[src/rtl/grf_arb_pkg.sv]
// rtl/grf_arb_pkg.sv - shared types and defaults for the GRF write arbiter
package grf_arb_pkg;

    localparam int STARVE_LIM_DEF = 4;
    localparam int FIFO_DEPTH_DEF = 2;
    localparam int QIDX_W         = (FIFO_DEPTH_DEF > 1) ? $clog2(FIFO_DEPTH_DEF) : 1;

    typedef struct packed {
        logic [4:0]  rw;
        logic [31:0] wd;
        logic [31:0] pc;
    } wr_req_t;

endpackage

[src/rtl/grf_arb_fifo.sv]
// rtl/grf_arb_fifo.sv - late-write queue with per-register squash and compaction
// Ports: Clk/Reset (async active-low), i_push/i_push_data enqueue at tail,
//        i_pop drops the head, i_sq_en/i_sq_rw invalidate entries by register,
//        o_head head entry, o_full/o_empty status, o_busy_mask registers pending.
module grf_arb_fifo
    import grf_arb_pkg::*;
#(
    parameter int DEPTH = FIFO_DEPTH_DEF
) (
    input  logic        Clk,
    input  logic        Reset,
    input  logic        i_push,
    input  wr_req_t     i_push_data,
    input  logic        i_pop,
    input  logic        i_sq_en,
    input  logic [4:0]  i_sq_rw,
    output wr_req_t     o_head,
    output logic        o_full,
    output logic        o_empty,
    output logic [31:0] o_busy_mask
);

    localparam int CW = $clog2(DEPTH + 1);
    localparam int IW = (DEPTH > 1) ? $clog2(DEPTH) : 1;

    wr_req_t          r_ent [DEPTH];
    logic [DEPTH-1:0] r_vld;

    wr_req_t          w_ent_nxt [DEPTH];
    logic [DEPTH-1:0] w_vld_nxt;
    logic [CW-1:0]    w_cnt;

    // Survivors are packed toward index 0 every cycle, so the stored queue is
    // always compacted and entry 0 is the oldest valid write.
    always_comb begin
        w_vld_nxt = '0;
        w_cnt     = '0;
        for (int i = 0; i < DEPTH; i++) begin
            w_ent_nxt[i] = r_ent[i];
        end
        for (int i = 0; i < DEPTH; i++) begin
            if (r_vld[i] && !(i_pop && (i == 0)) &&
                !(i_sq_en && (r_ent[i].rw == i_sq_rw))) begin
                w_ent_nxt[w_cnt[IW-1:0]] = r_ent[i];
                w_vld_nxt[w_cnt[IW-1:0]] = 1'b1;
                w_cnt = w_cnt + 1'b1;
            end
        end
        if (i_push && (w_cnt < CW'(DEPTH))) begin
            w_ent_nxt[w_cnt[IW-1:0]] = i_push_data;
            w_vld_nxt[w_cnt[IW-1:0]] = 1'b1;
        end
    end

    always_ff @(posedge Clk or negedge Reset) begin
        if (!Reset) begin
            r_vld <= '0;
            for (int i = 0; i < DEPTH; i++) begin
                r_ent[i] <= '0;
            end
        end else begin
            r_vld <= w_vld_nxt;
            for (int i = 0; i < DEPTH; i++) begin
                r_ent[i] <= w_ent_nxt[i];
            end
        end
    end

    always_comb begin
        o_busy_mask = '0;
        for (int i = 0; i < DEPTH; i++) begin
            if (r_vld[i]) begin
                o_busy_mask[r_ent[i].rw] = 1'b1;
            end
        end
    end

    assign o_head  = r_ent[0];
    assign o_empty = !r_vld[0];
    assign o_full  = &r_vld;

endmodule

[src/rtl/grf_wr_arb.sv]
// rtl/grf_wr_arb.sv - GRF write-port arbiter between WB pipeline and late units
// Ports: Clk, Reset (async active-low); p_we/p_rw/p_wd/p_pc pipeline write;
//        l_req/l_rw/l_wd/l_pc late write request, l_ack accept; WE/RW/WD/WPC
//        GRF write port; p_stall registered pipeline hold; busy_mask pending regs.
// Optional: define GRF_ARB_TRACE_EN to print one trace line per GRF write.
module grf_wr_arb
    import grf_arb_pkg::*;
#(
    parameter int STARVE_LIM = STARVE_LIM_DEF,
    parameter int FIFO_DEPTH = FIFO_DEPTH_DEF
) (
    input  logic        Clk,
    input  logic        Reset,
    input  logic        p_we,
    input  logic [4:0]  p_rw,
    input  logic [31:0] p_wd,
    input  logic [31:0] p_pc,
    input  logic        l_req,
    input  logic [4:0]  l_rw,
    input  logic [31:0] l_wd,
    input  logic [31:0] l_pc,
    output logic        l_ack,
    output logic        WE,
    output logic [4:0]  RW,
    output logic [31:0] WD,
    output logic [31:0] WPC,
    output logic        p_stall,
    output logic [31:0] busy_mask
);

    localparam int AGE_W = $clog2(STARVE_LIM + 1);

    logic [AGE_W-1:0] r_age;
    logic             r_stall;

    wr_req_t          w_head;
    wr_req_t          w_l_ent;
    logic             w_full;
    logic             w_empty;
    logic             w_head_vld;
    logic             w_p_act;
    logic             w_l_act;
    logic             w_pop;
    logic             w_bypass;
    logic             w_l_drop;
    logic             w_space;
    logic             w_push;
    logic             w_head_sq;
    logic             w_held;
    logic [AGE_W-1:0] w_age_nxt;
    logic             w_stall_nxt;

    assign w_l_ent    = '{rw: l_rw, wd: l_wd, pc: l_pc};
    assign w_head_vld = !w_empty;

    // A pipeline write to $0 is a no-op and leaves the port free.
    assign w_p_act  = p_we && (p_rw != 5'd0);
    assign w_l_act  = l_req && (l_rw != 5'd0);
    assign w_pop    = !w_p_act && w_head_vld;
    assign w_bypass = !w_p_act && !w_head_vld && w_l_act;
    // A late write to the register the pipeline is writing right now is
    // already stale (WAW), so it is acknowledged and thrown away.
    assign w_l_drop = w_p_act && w_l_act && (l_rw == p_rw);
    assign w_space  = !w_full || w_pop;
    assign w_push   = w_l_act && !w_bypass && !w_l_drop && w_space;
    assign l_ack    = l_req && (!w_l_act || w_bypass || w_l_drop || w_space);

    grf_arb_fifo #(
        .DEPTH(FIFO_DEPTH)
    ) u_fifo (
        .Clk        (Clk),
        .Reset      (Reset),
        .i_push     (w_push),
        .i_push_data(w_l_ent),
        .i_pop      (w_pop),
        .i_sq_en    (w_p_act),
        .i_sq_rw    (p_rw),
        .o_head     (w_head),
        .o_full     (w_full),
        .o_empty    (w_empty),
        .o_busy_mask(busy_mask)
    );

    always_comb begin
        WE  = w_p_act || w_pop || w_bypass;
        RW  = l_rw;
        WD  = l_wd;
        WPC = l_pc;
        if (w_p_act) begin
            RW  = p_rw;
            WD  = p_wd;
            WPC = p_pc;
        end else if (w_head_vld) begin
            RW  = w_head.rw;
            WD  = w_head.wd;
            WPC = w_head.pc;
        end
    end

    // Any head change (write, squash, empty queue) restarts the age; the stall
    // rises together with the age reaching STARVE_LIM-1 so the pipeline frees
    // the port on the next cycle.
    assign w_head_sq   = w_p_act && w_head_vld && (w_head.rw == p_rw);
    assign w_held      = w_head_vld && !w_pop && !w_head_sq;
    assign w_age_nxt   = !w_held ? '0 :
                         (r_age == AGE_W'(STARVE_LIM)) ? r_age : r_age + 1'b1;
    assign w_stall_nxt = w_held && (w_age_nxt >= AGE_W'(STARVE_LIM - 1));

    always_ff @(posedge Clk or negedge Reset) begin
        if (!Reset) begin
            r_age   <= '0;
            r_stall <= 1'b0;
        end else begin
            r_age   <= w_age_nxt;
            r_stall <= w_stall_nxt;
        end
    end

    assign p_stall = r_stall;

`ifdef GRF_ARB_TRACE_EN
    always @(posedge Clk) begin
        if (Reset && WE) begin
            $display("%0t@%h: $%0d <= %h", $time, WPC, RW, WD);
        end
    end
`endif

endmodule

[config.mk]
export PLATFORM = asap7
export DESIGN_NAME = grf_wr_arb
export DESIGN_NICKNAME = d
export VERILOG_FILES = /design/src/rtl/grf_arb_pkg.sv /design/src/rtl/grf_arb_fifo.sv /design/src/rtl/grf_wr_arb.sv
export SDC_FILE = /design/constraint.sdc
export NUM_CORES = 1
export LEC_CHECK = 0
export BUFFER_PORTS_ARGS = -buffer_cell BUFx2_ASAP7_75t_R
export CORE_MARGIN = 1
export CORE_UTILIZATION = 50
export CORNER = WC
export CTS_BUF_LIST = BUFx4_ASAP7_75t_R
export CTS_CLUSTER_DIAMETER = 25
export DETAILED_ROUTE_END_ITERATION = 10
export PLACE_DENSITY = 0.76
export SLEW_MARGIN = 20
export SYNTH_ARGS = -nofsm -noshare
export SYNTH_HDL_FRONTEND = slang
export SYNTH_SLANG_ARGS = --single-unit
export TNS_END_PERCENT = 30
[constraint.sdc]
# times in ps, capacitances in fF
create_clock -name Clk -period 1270 [get_ports Clk]
set_input_delay 63.5 -clock Clk [delete_from_list [all_inputs] [get_ports Clk]]
set_output_delay 63.5 -clock Clk [all_outputs]
set_load 2 [all_outputs]
After elaboration in Yosys (flattened, before gate mapping)
Index checks and enable logic that the tools add are counted.

operators by class
  add/subtract/negate cells = 2
  order comparisons = 14
  eq/ne operators = 4
  multiplexer cells = 31
  bitwise logic cells = 5
  reduce and logical (&&, ||, !) cells = 46

operators with widths
  cell                 number
  $bwmux 138           2
  $mux 138             2
  $mux 32              6
  $demux 69 s1         2
  $mux 69              2
  $or 32x32->32        1
  $logic_and 1x1->1    27
  $eq 5x5->1           3
  $lt 5x6->1 const B   2
  $demux 1 s5          2
  $ge 5x1->1 const B   2
  $logic_not 1->1      10
  $mux 5               2
  $reduce_bool 5->1    2
  $logic_or 1x1->1     6
  $mux 1               6
  $mux 2               3
  $mux 3               2
  $ge 2x2->1 const B   2
  $lt 1x2->1 const B   2
  $lt 2x1->1 const B   2
  $not 1->2            2
  $add 3x1->3 const B  1
  $eq 3x3->1 const B   1
  8 further kinds      10

word-level totals
  register bits = 144
  input port bits = 142
  output and inout bits = 104

Logic depth before layout (Yosys ltp)
Gate-level depths: netlist of run 1.

  depth after elaboration = 17
  gate-level depth with buffers = 9

Hierarchy
A second synthesis of run 1 with hierarchy kept.

second synthesis, totals
  cell total of the unflattened synthesis = 1,060
  area total of the unflattened synthesis = 142.724 µm²

modules (own cells, without submodules)
  module        instances  cells an instance  area each (µm²)  seq. area each (µm²)
  grf_arb_fifo  1          774                111.231          53.071
  grf_wr_arb    1          286                31.493           1.516

Least setup slack after synthesis of run 1
Ideal clock, no wire load.

  path kind = register -> register
  start point = reg u_fifo.r_ent (netlist bit u_fifo.o_head[67])
  end point = reg u_fifo.r_ent (netlist bit u_fifo.o_head[57])
  library setup time = 35.4 ps
  arrival time = 492.0 ps
  data required time = 1,234.6 ps
  setup slack = 742.6 ps
  stages on the path, launching flop included = 10
  path buffers = 4
  cells stage by stage = DFFASRHQNx1 -> BUFx2 -> XOR2x2 -> AND5x1 -> OR3x1 -> BUFx3 -> AND3x2 -> BUFx6f -> BUFx3 -> AO221x2

between the ends
  word-level cells in the longest chain between the ends = 14

RTL lines
  item                                                                     RTL line                                text
  start: declaration                                                       grf_arb_fifo.sv:26                      wr_req_t r_ent [DEPTH];
  start signal: indexed assignment                                         grf_arb_fifo.sv:64                      r_ent[i] <= w_ent_nxt[i];
  $eq 5x5->1 (*)                                                           grf_arb_fifo.sv:43                      !(i_sq_en && (r_ent[i].rw == i_sq_rw))) begin
  $logic_and 1x1->1 (*)                                                    grf_arb_fifo.sv:43
  $logic_not 1->1 (*)                                                      grf_arb_fifo.sv:43
  $logic_and 1x1->1 (*)                                                    grf_arb_fifo.sv:42                      if (r_vld[i] && !(i_pop && (i == 0)) &&
  $mux 1 (*)                                                               grf_arb_fifo.sv:42
  $add 2x1->2 or $not 1->2 (tied branches)                                 grf_arb_fifo.sv:46, grf_arb_fifo.sv:44
  $mux 2, or another cell as far along                                     grf_arb_fifo.sv:42
  $not 1->2 (not written as such) or $logic_and 1x1->1 (tied branches)     grf_arb_fifo.sv:50, grf_arb_fifo.sv:44
  $ge 2x2->1 (not written as such), or another cell as far along           grf_arb_fifo.sv:50                      w_ent_nxt[w_cnt[IW-1:0]] = i_push_data;
  $logic_and 1x1->1 (not written as such) or $demux 69 s1 (tied branches)  grf_arb_fifo.sv:50, grf_arb_fifo.sv:44
  $mux 69 (not written as such) or $bwmux 138 (tied branches)              grf_arb_fifo.sv:50, grf_arb_fifo.sv:44
  $demux 69 s1 or $mux 138 (tied branches)                                 grf_arb_fifo.sv:50, grf_arb_fifo.sv:42
  $bwmux 138                                                               grf_arb_fifo.sv:50
  $mux 138 (*)                                                             grf_arb_fifo.sv:49                      if (i_push && (w_cnt < CW'(DEPTH))) begin

Mark *: on every way between the ends. The rest lies on a longest branch, timed or not.

Worst setup path in the final report of run 1
  start point = reg u_fifo.r_ent (netlist bit u_fifo.o_head[65])
  end point = reg u_fifo.r_ent[32] in the netlist's numbering

The elaborated chain is that of the path after synthesis.

==> summary.log, run 1 <==
INFO  status         outcome=complete, no violations
INFO  clock_network  numCtsBuffers=17
INFO  final_layout   antenna_cells_inserted=0
INFO  drt            number_of_detailed_route_iterations_in_the_first_pass=4
INFO  critical_path  critical-path-top-delay-family=compound AO/OA/AOI/OAI gates
INFO  placement      place.detailed.hpwl=2140um
INFO  global_route   grt.overflow.total=0
INFO  floorplan      die_h=18.2um
INFO  global_route   first_global_vias=10,000
INFO  critical_path  critPathLaunch=u_fifo.o_head[65]
INFO  power_and_ir_drop leakagePower=1490nW
INFO  critical_path  critical_path.max_stage_delay=160ps
INFO  drt            detail_route.wl_per_cell=2.18um
INFO  worst_hold_path min_delay_startpoint=l_pc[5]
INFO  timing         clock.fmax=1250MHz
INFO  timing         post-route-min-period=797ps
INFO  timing         drv_slew=0
INFO  worst_hold_path worstHoldPathType=input pin to register
INFO  critical_path  ff2ff_path_depth=6
INFO  power_and_ir_drop max_vdd_drop=1550uV
INFO  clock_network  insertion_delay=112ps
INFO  worst_hold_path hold_path_depth=3
INFO  floorplan      initial_utilization=51.0%
INFO  drt            wirelength=3170um
INFO  timing         clock_skew=8.86ps
INFO  critical_path  criticalPathCategory=register to register
INFO  synth          avgSynthCellArea=0.143squm
INFO  synth          sequential_to_total_area_share_from_yosys_stat=41.8%
INFO  timing         setup_violations=0
INFO  job            max_cap_violations=0
INFO  global_route   first_pass_grt_wire_length=4950um
INFO  drt            drt.antenna.violating_nets=0
INFO  timing         hold_viol_final=0
INFO  clock_network  ctsLongestPathBuffers=2
INFO  worst_hold_path min_delay_worst_endpoint=u_fifo.r_ent[5]
INFO  drt            drt_iter0_markers=510
INFO  final_layout   area_growth=24.4%
INFO  synth          synth.distinct_cells=34
INFO  floorplan      fp-row-count=59
INFO  final_layout   final_core_utilization=63.4%
INFO  synth          netlist.area_leader.share=41.8%
INFO  floorplan      standard_cell_core_area=256squm
INFO  synth          summed_instance_area_of_the_synthesized_netlist=131squm
INFO  clock_network  cts.sinks=144
INFO  clock_network  ctsHtreeMaxLevel=4
INFO  critical_path  reg2reg_to=u_fifo.r_ent[32]
INFO  floorplan      io_pins=246
INFO  final_layout   final_net_count=1,460
INFO  global_route   grt.total_usage=11.5%
INFO  critical_path  minimum_setup_slack_among_reg_to_reg_paths=473ps
INFO  clock_network  ctsHoldBuffers=69
INFO  drt            routed-via-count=10,800
INFO  timing         worst_slew_margin_rel=28.9%
INFO  synth          synth_area_leader=DFFASRHQNx1_ASAP7_75t_R
INFO  clock_network  root_buffer=BUFx4_ASAP7_75t_R
INFO  placement      placement.cell_area=152squm
INFO  drt            drc=0
INFO  floorplan      design.die.area=330squm
INFO  synth          synth_warnings=1
INFO  critical_path  critical_path_required=1353ps
INFO  synth          synth_top_cells_by_area=DFFASRHQNx1_ASAP7_75t_R 42%, AO221x1_ASAP7_75t_R 14%, OA21x2_ASAP7_75t_R 10%, NOR2x1_ASAP7_75t_R 8.9%, NAND2x1_ASAP7_75t_R 4.5%
INFO  clock_network  post-cts-setup-buffer-count=0
INFO  clock_network  clk_pin_slew_worst_paths=43ps
INFO  critical_path  timing.critical_path.cells=XOR2x2 > AND5x1 > OR3x1 > AO211x2 > BUFx3 > OA21x2
INFO  critical_path  worst_r2r_startpoint=u_fifo.o_head[65]
INFO  power_and_ir_drop power-per-cell-area=3760nW/um^2
INFO  placement      placement.io_buffers=245
INFO  floorplan      die-width=18.2um
INFO  critical_path  critical_path.endpoint_type=register
INFO  final_layout   post_route_cells_drive_above_1_share=40.7%
INFO  critical_path  cp-start-kind=register
INFO  critical_path  timing.critical_path.fanout_max=46
INFO  critical_path  worst-path-buf-inv=1
INFO  final_layout   final_area=163squm
INFO  timing         fin_setup_tns=0ps
INFO  synth          flip_flop_and_latch_count_after_synthesis=144
INFO  timing         worstMarginPinSlew=227ps
INFO  critical_path  critical_path_arrival=880ps
INFO  placement      gpl.final_weighted_congestion=0.552
INFO  drt            avgViaCountPerCell=7.47
INFO  global_route   grt_start_max_net_pins=81
INFO  clock_network  tritoncts=done
INFO  critical_path  slowest_stage=DFFASRHQNx1_ASAP7_75t_R
INFO  timing         min_period_over_period=62.8%
INFO  synth          synthesized_instance_count=914
INFO  timing         unrepaired_setup_endpoints_after_global_routing=false
[worst max path at each step]
stage          cells past startpoint  slack, ps                 to
4_1_cts                            6        480   u_fifo.r_ent[38]
3_3_place_gp                       7        455  u_fifo.o_head[65]
6_report                           6        473   u_fifo.r_ent[32]
2_1_floorplan                      9        743  u_fifo.o_head[57]
5_1_grt                            6        447   u_fifo.r_ent[46]
3_5_place_dp                       7        447    u_fifo.r_ent[4]
[synth_stat cells]
cell / n
OAI22x1_ASAP7_75t_R: 3
AO221x2_ASAP7_75t_R: 11
AOI21x1_ASAP7_75t_R: 1
NAND2x1_ASAP7_75t_R: 67
AND5x1_ASAP7_75t_R: 2
BUFx2_ASAP7_75t_R: 76
BUFx4f_ASAP7_75t_R: 3
NAND2x2_ASAP7_75t_R: 2
AO32x1_ASAP7_75t_R: 14
AO211x2_ASAP7_75t_R: 1
OR2x2_ASAP7_75t_R: 1
AO21x1_ASAP7_75t_R: 6
OR5x1_ASAP7_75t_R: 2
NOR2x1_ASAP7_75t_R: 133
DFFASRHQNx1_ASAP7_75t_R: 144
AND2x2_ASAP7_75t_R: 3
XOR2x2_ASAP7_75t_R: 11
NOR3x1_ASAP7_75t_R: 1
OA21x2_ASAP7_75t_R: 134
AO22x1_ASAP7_75t_R: 14
AND3x1_ASAP7_75t_R: 33
XNOR2x2_ASAP7_75t_R: 5
AND3x2_ASAP7_75t_R: 1
BUFx3_ASAP7_75t_R: 15
TIEHIx1_ASAP7_75t_R: 1
OR3x1_ASAP7_75t_R: 5
AO221x1_ASAP7_75t_R: 129
NOR2x2_ASAP7_75t_R: 1
OAI21x1_ASAP7_75t_R: 3
OR4x1_ASAP7_75t_R: 2
OA211x2_ASAP7_75t_R: 2
BUFx6f_ASAP7_75t_R: 2
AND4x1_ASAP7_75t_R: 1
INVx1_ASAP7_75t_R: 85
[flip-flops by register name, summed over array words and instances (netlist names)]
name / flops
p_stall: 1
r_age: 3
u_fifo.o_head: 69
u_fifo.r_ent: 69
u_fifo.r_vld: 2
[kinds of logic after synthesis]
logic type             count (synthesis)  synth area share (%)
AO/OA/AOI/OAI                        318                  30.3
buffers and inverters                181                  8.58
flip-flops                           144                  41.8
XOR/XNOR                              16                  1.96
AND/OR/NAND/NOR                      254                  17.3
other                                  1                0.0335
[metal layers]
layer | track usage (%) | up-vias | wire length [um]
M6 | 0 | 0 | 0
M4 | 3.66 | 164 | 455
M3 | 23.3 | 902 | 1520
M2 | 26.3 | 5812 | 1060
M7 | 0 | - | 0
M5 | 3.05 | 2 | 127
M1 | - | 3939 | -
[report_power, final]
part	switching, mW	internal [mW]	total [mW]
combinational	0.152	0.161	0.313
sequential	0.0479	0.184	0.233
clock	0.0421	0.0238	0.0659
[per-stage QoR]
| step | instances | total power, mW | setup WS (ps) | hold WS (ps) |
|---|---|---|---|---|
| 2_1_floorplan | 1057 | 0.489 | 743 | 35.3 |
| 6_report | 1449 | 0.612 | 473 | 7.89 |
| 3_5_place_dp | 1340 | 0.540 | 447 | 88.2 |
| 3_3_place_gp | 1338 | 0.535 | 455 | 87.9 |
| 5_1_grt | 1449 | 0.635 | 447 | 0.232 |
| 4_1_cts | 1441 | 0.608 | 480 | 2.83 |
[area by class of cell]
cell class | count | area (sq um)
clock buffer | 17 | 1.74
clock inverter | 15 | 1.97
fill | 1373 | 93.8
inverter | 85 | 3.72
multi-input combinational | 588 | 64.8
sequential | 144 | 54.6
tap | 118 | 3.44
tie | 144 | 6.30
timing repair buffer | 338 | 26.0
[worst register-to-register path: stages (launching register included)]
cell                     delay (ps)
DFFASRHQNx1_ASAP7_75t_R         160
XOR2x2_ASAP7_75t_R               74
AND5x1_ASAP7_75t_R               72
OR3x1_ASAP7_75t_R                91
AO211x2_ASAP7_75t_R             153
BUFx3_ASAP7_75t_R               142
OA21x2_ASAP7_75t_R               78
[cells in the final DEF, fill, tap and decap left out, types with 2 or more instances in the layout]
cell type and instances:
AND2x2_ASAP7_75t_R 3, AND3x1_ASAP7_75t_R 33, AND5x1_ASAP7_75t_R 2, AO21x1_ASAP7_75t_R 6, AO221x1_ASAP7_75t_R 129, AO221x2_ASAP7_75t_R 11, AO22x1_ASAP7_75t_R 14, AO32x1_ASAP7_75t_R 14
BUFx10_ASAP7_75t_R 2, BUFx16f_ASAP7_75t_R 2, BUFx2_ASAP7_75t_R 324, BUFx3_ASAP7_75t_R 2, BUFx4_ASAP7_75t_R 17, BUFx5_ASAP7_75t_R 4, BUFx6f_ASAP7_75t_R 3, CKINVDCx5p33_ASAP7_75t_R 3
DFFASRHQNx1_ASAP7_75t_R 144, INVx1_ASAP7_75t_R 85, INVx2_ASAP7_75t_R 2, INVx3_ASAP7_75t_R 3, INVx4_ASAP7_75t_R 4, INVx5_ASAP7_75t_R 2, NAND2x1_ASAP7_75t_R 67, NAND2x2_ASAP7_75t_R 2
NOR2x1_ASAP7_75t_R 133, OA211x2_ASAP7_75t_R 2, OA21x2_ASAP7_75t_R 134, OAI21x1_ASAP7_75t_R 3, OAI22x1_ASAP7_75t_R 3, OR3x1_ASAP7_75t_R 5, OR4x1_ASAP7_75t_R 2, OR5x1_ASAP7_75t_R 2
TIEHIx1_ASAP7_75t_R 144, XNOR2x2_ASAP7_75t_R 5, XOR2x2_ASAP7_75t_R 11
Note: power is estimated with default switching activity, not from simulation.
==> run 2, diff against run 1 <==
- PLACE_DENSITY: 0.76 -> 0.79
- clock period: 1270 -> 660 ps (I/O delays scaled with it)
==> summary.log, run 2 (synthesis results as in run 1) <==
INFO  status         outcome=complete, no violations
INFO  final_layout   post_route_cells_drive_above_1_share=44.8% [+4.1 points]
INFO  floorplan      die-width=18.2um [unchanged]
INFO  critical_path  cp-start-kind=register
INFO  timing         setup_slack=19.0ps [-454 ps]
INFO  drt            number_of_detailed_route_iterations_in_the_first_pass=4 [unchanged]
INFO  floorplan      fp-row-count=59 [unchanged]
INFO  timing         min_period_over_period=97.1% [+34 points]
INFO  placement      placement.cell_area=153squm [+0.47%]
INFO  floorplan      standard_cell_core_area=256squm [unchanged]
INFO  drt            detail_route.wl_per_cell=2.06um [-5.7%]
INFO  timing         setup_violations=0 [unchanged]
INFO  drt            routed-via-count=11,400 [+5.0%]
INFO  global_route   first_pass_grt_wire_length=4960um [+0.22%]
INFO  drt            avgViaCountPerCell=7.36 [-1.5%]
INFO  critical_path  critical_path_required=746ps [-606 ps]
INFO  clock_network  ctsHtreeMaxLevel=4 [unchanged]
INFO  drt            drt.antenna.violating_nets=0 [unchanged]
INFO  floorplan      initial_utilization=51.0% [unchanged]
INFO  clock_network  root_buffer=BUFx4_ASAP7_75t_R
INFO  power_and_ir_drop max_vdd_drop=3620uV [+130%]
INFO  critical_path  criticalPathCategory=register to register
INFO  final_layout   layoutNonFillerInstCount=1,545 [+6.6%]
INFO  clock_network  cts.sinks=144 [unchanged]
INFO  clock_network  numCtsBuffers=17 [unchanged]
INFO  timing         worst_slew_margin_rel=26.9% [-2.0 points]
INFO  critical_path  timing.critical_path.fanout_max=43 [-6.5%]
INFO  global_route   grt.overflow.total=0 [unchanged]
INFO  final_layout   area_growth=30.1%
INFO  placement      gpl.final_weighted_congestion=0.545 [-1.2%]
INFO  final_layout   final_area=170squm [+4.6%]
INFO  power_and_ir_drop leakagePower=1570nW [+5.7%]
INFO  floorplan      die_h=18.2um [unchanged]
INFO  final_layout   antenna_cells_inserted=0 [unchanged]
INFO  critical_path  critical_path.endpoint_type=register
INFO  drt            drc=0 [unchanged]
INFO  clock_network  tritoncts=done
INFO  timing         unrepaired_setup_endpoints_after_global_routing=false
INFO  clock_network  post-cts-setup-buffer-count=0 [unchanged]
INFO  worst_hold_path worstHoldPathType=input pin to register
INFO  global_route   grt.total_usage=11.4% [-0.082 points]
INFO  global_route   grt_start_max_net_pins=97 [+20%]
INFO  timing         fin_setup_tns=0ps [unchanged]
INFO  critical_path  worst_r2r_startpoint=u_fifo.o_head[64]
INFO  worst_hold_path min_delay_startpoint=l_pc[4]
INFO  final_layout   final_common_cell=BUFx2_ASAP7_75t_R
INFO  power_and_ir_drop power-per-cell-area=7010nW/um^2 [+86%]
INFO  timing         clock.fmax=1560MHz [+24%]
INFO  timing         hold_viol_final=0 [unchanged]
INFO  final_layout   final_net_count=1,556 [+6.6%]
INFO  clock_network  insertion_delay=112ps [about the same]
INFO  clock_network  clk_pin_slew_worst_paths=45ps [+2 ps]
INFO  timing         clock_skew=8.59ps [-0.271 ps]
INFO  clock_network  ctsLongestPathBuffers=2 [unchanged]
INFO  drt            drt_iter0_markers=427 [-16%]
INFO  placement      placement.io_buffers=245 [unchanged]
INFO  floorplan      io_pins=246 [unchanged]
INFO  critical_path  critical_path_arrival=727ps [-153 ps]
INFO  placement      preCtsSetupSlack=45.6ps [-401 ps]
INFO  job            max_cap_violations=0 [unchanged]
INFO  final_layout   most_used_cells_in_the_layout_excluding_fill_and_tap_cells=415 x BUFx2_ASAP7_75t_R, 144 x DFFASRHQNx1_ASAP7_75t_R, 144 x TIEHIx1_ASAP7_75t_R, 134 x OA21x2_ASAP7_75t_R, 132 x NOR2x1_ASAP7_75t_R
INFO  floorplan      design.die.area=330squm [unchanged]
INFO  global_route   first_global_vias=10,400 [+3.8%]
INFO  critical_path  critPathLaunch=u_fifo.o_head[64]
INFO  timing         worstMarginPinSlew=234ps [+6.37 ps]
INFO  placement      placed_cells=1,346 [+0.45%]
INFO  drt            wirelength=3180um [+0.51%]
INFO  timing         post-route-min-period=641ps [-156 ps]
INFO  placement      place.detailed.hpwl=2110um [-1.5%]
INFO  timing         drv_slew=0 [unchanged]
[run 2: changes by cell type in the layout (fill, tap and decap cells not counted), moves of 2 or more]
cell,delta
INVx4_ASAP7_75t_R,-2
BUFx2_ASAP7_75t_R,+91
BUFx10_ASAP7_75t_R,-2
BUFx6f_ASAP7_75t_R,+3
CKINVDCx5p33_ASAP7_75t_R,+2
INVx3_ASAP7_75t_R,-2
BUFx3_ASAP7_75t_R,+4
BUFx16f_ASAP7_75t_R,-2
[run 2: timing repair]
item                       in CTS  in global routing
hold endpoints to repair      234                 22
setup endpoints to repair       0                  4
hold buffers                  145                 22
[run 2: final cells by class]
class	count	area [sq um]
Multi-Input combinational cell	588	64.9
Fill cell	1301	86.4
Timing Repair Buffer	434	32.5
Tap cell	118	3.44
Clock buffer	17	1.74
Sequential cell	144	54.6
Clock inverter	15	2.78
Tie cell	144	6.30
Inverter	85	3.72
[run 2: critical path, stage by stage (launching register included)]
cell and delay, ps:
DFFASRHQNx1_ASAP7_75t_R 137, XOR2x2_ASAP7_75t_R 66, AND5x1_ASAP7_75t_R 71, OR3x1_ASAP7_75t_R 69
AO211x2_ASAP7_75t_R 75, BUFx4_ASAP7_75t_R 95, OA21x2_ASAP7_75t_R 61, BUFx2_ASAP7_75t_R 27
[run 2: per-layer routing]
| metal | vias to the layer above | wire length [um] | GRT usage [%] |
|---|---|---|---|
| M1 | 4131 | - | - |
| M2 | 6003 | 1040 | 26.0 |
| M3 | 1050 | 1550 | 22.9 |
| M4 | 181 | 462 | 3.96 |
| M5 | 0 | 132 | 3.01 |
| M6 | 0 | 0 | 0 |
| M7 | - | 0 | 0 |
[run 2: per-stage QoR]
step           utilization, %  power [mW]  hold WS (ps)
3_5_place_dp             59.7        1.04          77.7
2_1_floorplan               -       0.940          4.75
3_3_place_gp             59.7        1.03          77.0
4_1_cts                  65.6        1.19         0.114
6_report                 66.3        1.19          5.99
5_1_grt                  66.3        1.23        -0.397
[run 2: worst paths after layout]
path	to	slack, ps	cells after the start
worst max-delay path	u_fifo.r_ent[5]	19	7
max in group asynchronous	u_fifo.r_ent[60]	542	5
worst min-delay path	u_fifo.r_ent[4]	6	4
min in group asynchronous	u_fifo.r_ent[10]	21	5
worst min register to register	u_fifo.r_ent[29]	106	2
worst max register to register	u_fifo.r_ent[5]	19	7
[run 2: power by group]
part | switching [mW] | internal [mW]
Clock | 0.0846 | 0.0479
Combinational | 0.300 | 0.315
Sequential | 0.0877 | 0.355
Total | 0.473 | 0.718
